$ cat src/rtl/cv32e40x_param_fifo.sv
// Width-parametrised valid/ready FIFO with optional fall-through, almost-full/empty
// thresholds, an occupancy high-watermark and flush / flush-but-first controls.
module cv32e40x_param_fifo #(
    parameter int unsigned DATA_W       = 32,
    parameter int unsigned DEPTH        = 4,
    parameter bit          FALL_THROUGH = 1'b0,
    parameter int unsigned AF_THRESH    = DEPTH - 1,
    parameter int unsigned AE_THRESH    = 1,
    parameter bit          RESET_MEM    = 1'b1,
    localparam int unsigned ADDR_W      = $clog2(DEPTH),
    localparam int unsigned CNT_W       = $clog2(DEPTH + 1)
) (
    input  logic              clk_i,
    input  logic              rst_ni,
    input  logic              flush_i,
    input  logic              flush_but_first_i,
    input  logic              in_valid_i,
    output logic              in_ready_o,
    input  logic [DATA_W-1:0] in_data_i,
    output logic              out_valid_o,
    input  logic              out_ready_i,
    output logic [DATA_W-1:0] out_data_o,
    output logic [CNT_W-1:0]  cnt_o,
    output logic              full_o,
    output logic              empty_o,
    output logic              almost_full_o,
    output logic              almost_empty_o,
    output logic [CNT_W-1:0]  hwm_o,
    input  logic              hwm_clr_i
);

    if (DEPTH < 2) begin : g_depth_chk
        $error("cv32e40x_param_fifo: DEPTH must be at least 2");
    end
    if (AF_THRESH > DEPTH) begin : g_af_chk
        $error("cv32e40x_param_fifo: AF_THRESH must not exceed DEPTH");
    end
    if (AE_THRESH >= DEPTH) begin : g_ae_chk
        $error("cv32e40x_param_fifo: AE_THRESH must be below DEPTH");
    end

    logic [DATA_W-1:0] mem_q [DEPTH];
    logic [ADDR_W-1:0] rd_ptr_q, rd_ptr_n;
    logic [ADDR_W-1:0] wr_ptr_q, wr_ptr_n;
    logic [CNT_W-1:0]  cnt_q, cnt_n;
    logic [CNT_W-1:0]  hwm_q, hwm_n;
    logic              empty_q, full_q;
    logic              flushing;
    logic              push, pop, bypass, write_en;

    // Pointers wrap explicitly so a non-power-of-two DEPTH works.
    function automatic logic [ADDR_W-1:0] inc_ptr(input logic [ADDR_W-1:0] ptr);
        return (ptr == ADDR_W'(DEPTH - 1)) ? '0 : ptr + ADDR_W'(1);
    endfunction

    assign empty_q  = (cnt_q == '0);
    assign full_q   = (cnt_q == CNT_W'(DEPTH));
    assign flushing = flush_i | flush_but_first_i;

    assign in_ready_o  = ~full_q & ~flushing;
    assign out_valid_o = (~empty_q | (FALL_THROUGH & in_valid_i)) & ~flushing;
    assign out_data_o  = ~empty_q     ? mem_q[rd_ptr_q] :
                         FALL_THROUGH ? in_data_i       : '0;

    assign push     = in_valid_i & in_ready_o;
    assign pop      = out_valid_o & out_ready_i;
    assign bypass   = FALL_THROUGH & empty_q & push & pop;
    assign write_en = push & ~bypass;

    assign cnt_o          = cnt_q;
    assign full_o         = full_q;
    assign empty_o        = empty_q;
    assign almost_full_o  = (cnt_q >= CNT_W'(AF_THRESH));
    assign almost_empty_o = (cnt_q <= CNT_W'(AE_THRESH));
    assign hwm_o          = hwm_q;

    always_comb begin
        // NOTE: every variable gets a default first so no path leaves it unassigned,
        // which would otherwise infer a latch.
        rd_ptr_n = rd_ptr_q;
        wr_ptr_n = wr_ptr_q;
        cnt_n    = cnt_q;
        if (flush_i) begin
            rd_ptr_n = '0;
            wr_ptr_n = '0;
            cnt_n    = '0;
        end else if (flush_but_first_i) begin
            if (!empty_q) begin
                wr_ptr_n = inc_ptr(rd_ptr_q);
                cnt_n    = CNT_W'(1);
            end
        end else if (!bypass) begin
            if (push) wr_ptr_n = inc_ptr(wr_ptr_q);
            if (pop)  rd_ptr_n = inc_ptr(rd_ptr_q);
            if (push && !pop)      cnt_n = cnt_q + CNT_W'(1);
            else if (pop && !push) cnt_n = cnt_q - CNT_W'(1);
        end
    end

    always_comb begin
        hwm_n = hwm_q;
        if (hwm_clr_i)          hwm_n = cnt_n;
        else if (cnt_n > hwm_q) hwm_n = cnt_n;
    end

    always_ff @(posedge clk_i or negedge rst_ni) begin
        // NOTE: state registers use non-blocking assignments so every flop samples
        // the pre-edge values regardless of statement order.
        if (!rst_ni) begin
            rd_ptr_q <= '0;
            wr_ptr_q <= '0;
            cnt_q    <= '0;
            hwm_q    <= '0;
        end else begin
            rd_ptr_q <= rd_ptr_n;
            wr_ptr_q <= wr_ptr_n;
            cnt_q    <= cnt_n;
            hwm_q    <= hwm_n;
        end
    end

    if (RESET_MEM) begin : g_mem_rst
        always_ff @(posedge clk_i or negedge rst_ni) begin
            if (!rst_ni) begin
                for (int i = 0; i < int'(DEPTH); i++) mem_q[i] <= '0;
            end else if (write_en) begin
                mem_q[wr_ptr_q] <= in_data_i;
            end
        end
    end else begin : g_mem_norst
        // NOTE: without a reset the array can map onto plain RAM; the empty gating on
        // out_data_o keeps unwritten contents from ever reaching the output.
        always_ff @(posedge clk_i) begin
            if (write_en) mem_q[wr_ptr_q] <= in_data_i;
        end
    end

    a_cnt_bound: assert property (@(posedge clk_i) disable iff (!rst_ni)
        cnt_q <= CNT_W'(DEPTH));
    a_no_push_full: assert property (@(posedge clk_i) disable iff (!rst_ni)
        !(push && full_q));
    a_no_pop_empty: assert property (@(posedge clk_i) disable iff (!rst_ni)
        !(pop && empty_q && !FALL_THROUGH));
    a_data_stable: assert property (@(posedge clk_i) disable iff (!rst_ni)
        (out_valid_o && !out_ready_i) |=> $stable(out_data_o));

endmodule

$ cat config.mk
export PLATFORM = asap7
export DESIGN_NAME = cv32e40x_param_fifo
export DESIGN_NICKNAME = d
export VERILOG_FILES = /design/src/rtl/cv32e40x_param_fifo.sv
export SDC_FILE = /design/constraint.sdc
export NUM_CORES = 1
export LEC_CHECK = 0
export BUFFER_PORTS_ARGS = -buffer_cell BUFx2_ASAP7_75t_R
export CORE_ASPECT_RATIO = 0.5
export CORE_MARGIN = 3
export CORE_UTILIZATION = 54
export CORNER = BC
export DETAILED_ROUTE_END_ITERATION = 10
export PLACE_DENSITY = 0.74
export SYNTH_ARGS = -nofsm -noshare
export SYNTH_HDL_FRONTEND = slang
export SYNTH_SLANG_ARGS = --single-unit
$ cat constraint.sdc
# times in ps, capacitances in fF
create_clock -name clk_i -period 230 [get_ports clk_i]
set_input_delay 0 -clock clk_i [delete_from_list [all_inputs] [get_ports clk_i]]
set_output_delay 0 -clock clk_i [all_outputs]
set_load 1 [all_outputs]
==> results by group <==
STA
  • Final Setup Violations: 0
  • Final-report hold violation count: 0
  • Slew of the pin with the lowest slew margin: 118 ps
  • Slew Viols, Final: 0
  • Final period utilization: 0.994
  • Final worst setup slack: 1.45 ps
  • FMAX: 4380 MHz
  • Max transition margin: 0.632
  • RSZ-0062 raised after global routing: true
  • Hold slack final: 0.776 ps
  • Clock skew: 4.29 ps
  • Min cycle time layout: 229 ps

Finish
  • Share of layout cells above drive strength 1: 0.446
  • P&R area growth vs syn: 34.5%
  • Commonest non-fill, non-tap cell in the layout: BUFx2
  • Non-Filler Instances: 1254
  • Commonest non-fill, non-tap cells in the layout: BUFx2 (250), DFFASRHQNx1 (138), TIEHIx1 (138)
  • Nets@finish: 1208
  • Diodes inserted: 0

Clock tree
  • Htree depth: 4
  • CTS root buf: BUFx4
  • CTS tree: done
  • Clk Latency, worst-skew pair: 63 ps
  • Clk pin slew, worst setup/hold paths: 11 ps
  • Clock Sinks: 138
  • Deepest clock path buffer count: 2
  • CTS buffer count: 17

Synth
  • Yosys reg bits: 138
  • Synth area leader: DFFASRHQNx1
  • Cells after Synth: 768
  • Asr flop ratio synth: 1.00
  • Unique masters post-synth: 34
  • Syn_area_per_cell: 0.140 sq um
  • Netlist Area Pre-Place: 107 sq um
  • Post-synth top area share: 0.488
  • Post-synth top flop: DFFASRHQNx1
  • Synth top area cells: DFFASRHQNx1 (49%), AO21x1 (11%), NOR2x1 (8.1%)
  • Synth warn: 1
  • Register area share after synthesis: 0.488

Floorplanning
  • Die Span X: 25.9 um
  • I/O Pins: 83
  • Die Span Y: 16.0 um
  • Row count: 36
  • Initial cell density of the core: 0.555
  • Core ar.: 193 sq um
  • Die ar.: 414 sq um

Setup path
  • Worst Path Class, Setup: flop to output pin
  • CP max FO: 8
  • CP required: 230 ps
  • Worst EP arrival: 229 ps
  • Startpoint Class: flop
  • CP Capture Type: output pin

Global routing
  • GRT Residual Overflow: 0
  • Pin count of the biggest net entering global routing: 64
  • GRT Util Overall: 0.0693
  • Vias in the first global route: 7619
  • Global-route wire length before repair: 3800 um

Pwr
  • Worst-case vdd ir drop: 7340 uV
  • Gate power share: 0.239
  • Switching pwr: 0.805 mW
  • Clock Power Share: 0.338
  • Tot Pwr: 2.76 mW
  • Internal: 1.95 mW
  • Lkg Pwr: 88.2 nW
  • Pwr dens: 19100 nW/um^2
  • Net Sw Frac: 0.292
  • Sequential cell fraction of total power: 0.422

Placement
  • Placed cell count: 1029
  • Final GP Congestion: 0.526
  • HPWL reported at the end of detailed placement: 1550 um
  • Number of port buffers: 82
  • Place WS: 2.01 ps

Routing
  • WL final: 2540 um
  • Via count: 8513
  • Routed Antenna Nets: 0
  • Drt first pass iters: 4
  • Starting DRT DRC Count: 159
  • Routed len/inst: 2.02 um
  • # DRC: 0
  • Vias/cell: 6.79

Worst hold path
  • Hold Crit Class: input port to asynchronous set/reset pin

Run
  • MaxCap Viol Count: 0

Outcome
  • Run status: finished, final reports clean
[worst paths after layout]
check,startpoint,endpoint,slack [ps],cells after the start
worst max-delay path,rd_ptr_q[1],out_data_o[8],1,7
worst min register to register,mem_q[38],mem_q[38],48,2
max in group asynchronous,rst_ni,mem_q[91],193,6
worst max register to register,cnt_o[1],hwm_o[0],2,9
min in group clk_i,in_data_i[4],mem_q[68],2,6
worst min-delay path,rst_ni,mem_q[70],0.8,5
[power by group through the flow]
| stage | clock (mW) | sequential [mW] | combinational [mW] |
|---|---|---|---|
| floorplan | 0 | 1.15 | 0.469 |
| global placement | 0 | 1.16 | 0.547 |
| detailed placement | 0 | 1.16 | 0.554 |
| CTS | 0.939 | 1.14 | 0.621 |
| global route | 0.966 | 1.17 | 0.695 |
| finish | 0.934 | 1.17 | 0.660 |
[cell usage after synthesis, types with 2 or more instances]
cell type	number
AO21x2	2
NOR2x1	99
OA211x2	68
XNOR2x2	3
BUFx6f	3
AOI21x1	3
DFFASRHQNx1	138
OR3x2	2
OA21x2	39
BUFx2	51
OR3x1	7
INVx1	78
BUFx3	6
AND2x2	34
OAI21x1	4
AO21x1	131
NAND2x1	70
OR2x2	2
AND3x1	13
[worst max-delay path: stages (launching register included)]
cell and delay (ps):
DFFASRHQNx1 42, BUFx6f 18, BUFx12f 13, BUFx24 17, NAND2x2 7, OA211x2 27
OA21x2 17, BUFx3 12
[registers in the layout (all words and copies together), names as in the netlist]
name	flops
hwm_o	3
rd_ptr_q	2
mem_q	128
wr_ptr_q	2
cnt_o	3
[final cells by class]
cell class                 count  area (sq um)
clock buffer                  24          4.46
clock inverter                 8         0.700
fill                         950          48.9
inverter                      79          3.50
multi-input combinational    489          48.4
sequential                   138          52.3
tap                           72          2.10
tie                          138          6.04
timing repair buffer         306          26.8
[routing by layer]
metal  vias to the layer above  wire (um)  GRT usage
M7                           -          0          0
M6                           0          0          0
M5                           0         84     0.0204
M4                          82        362     0.0269
M3                         620       1210      0.135
M2                        4617        882      0.156
M1                        3194          -          -
[cells by family after synthesis]
group           count (synthesis)  synth area share
buf+inv                       140            0.0771
compound gates                250             0.232
xor+xnor                        4           0.00598
flops                         138             0.488
other cells                     1          0.000408
simple gates                  235             0.196
[metrics by stage]
step           setup TNS [ps]  instance area, sq um   util
2_1_floorplan               0                   113      -
3_3_place_gp                0                   121  0.625
3_5_place_dp                0                   121  0.625
4_1_cts                     0                   139  0.720
5_1_grt                  -180                   144  0.747
6_report                    0                   144  0.747
[repair_timing]
item,CTS,global route
gates resized for setup,4,46
pin swaps,2,42
endpoints found under the hold margin,243,4
setup buffers,2,10
cloned,1,7
hold buffers,170,3
setup endpoints to repair,33,98
(Power assumes the default switching activity.)
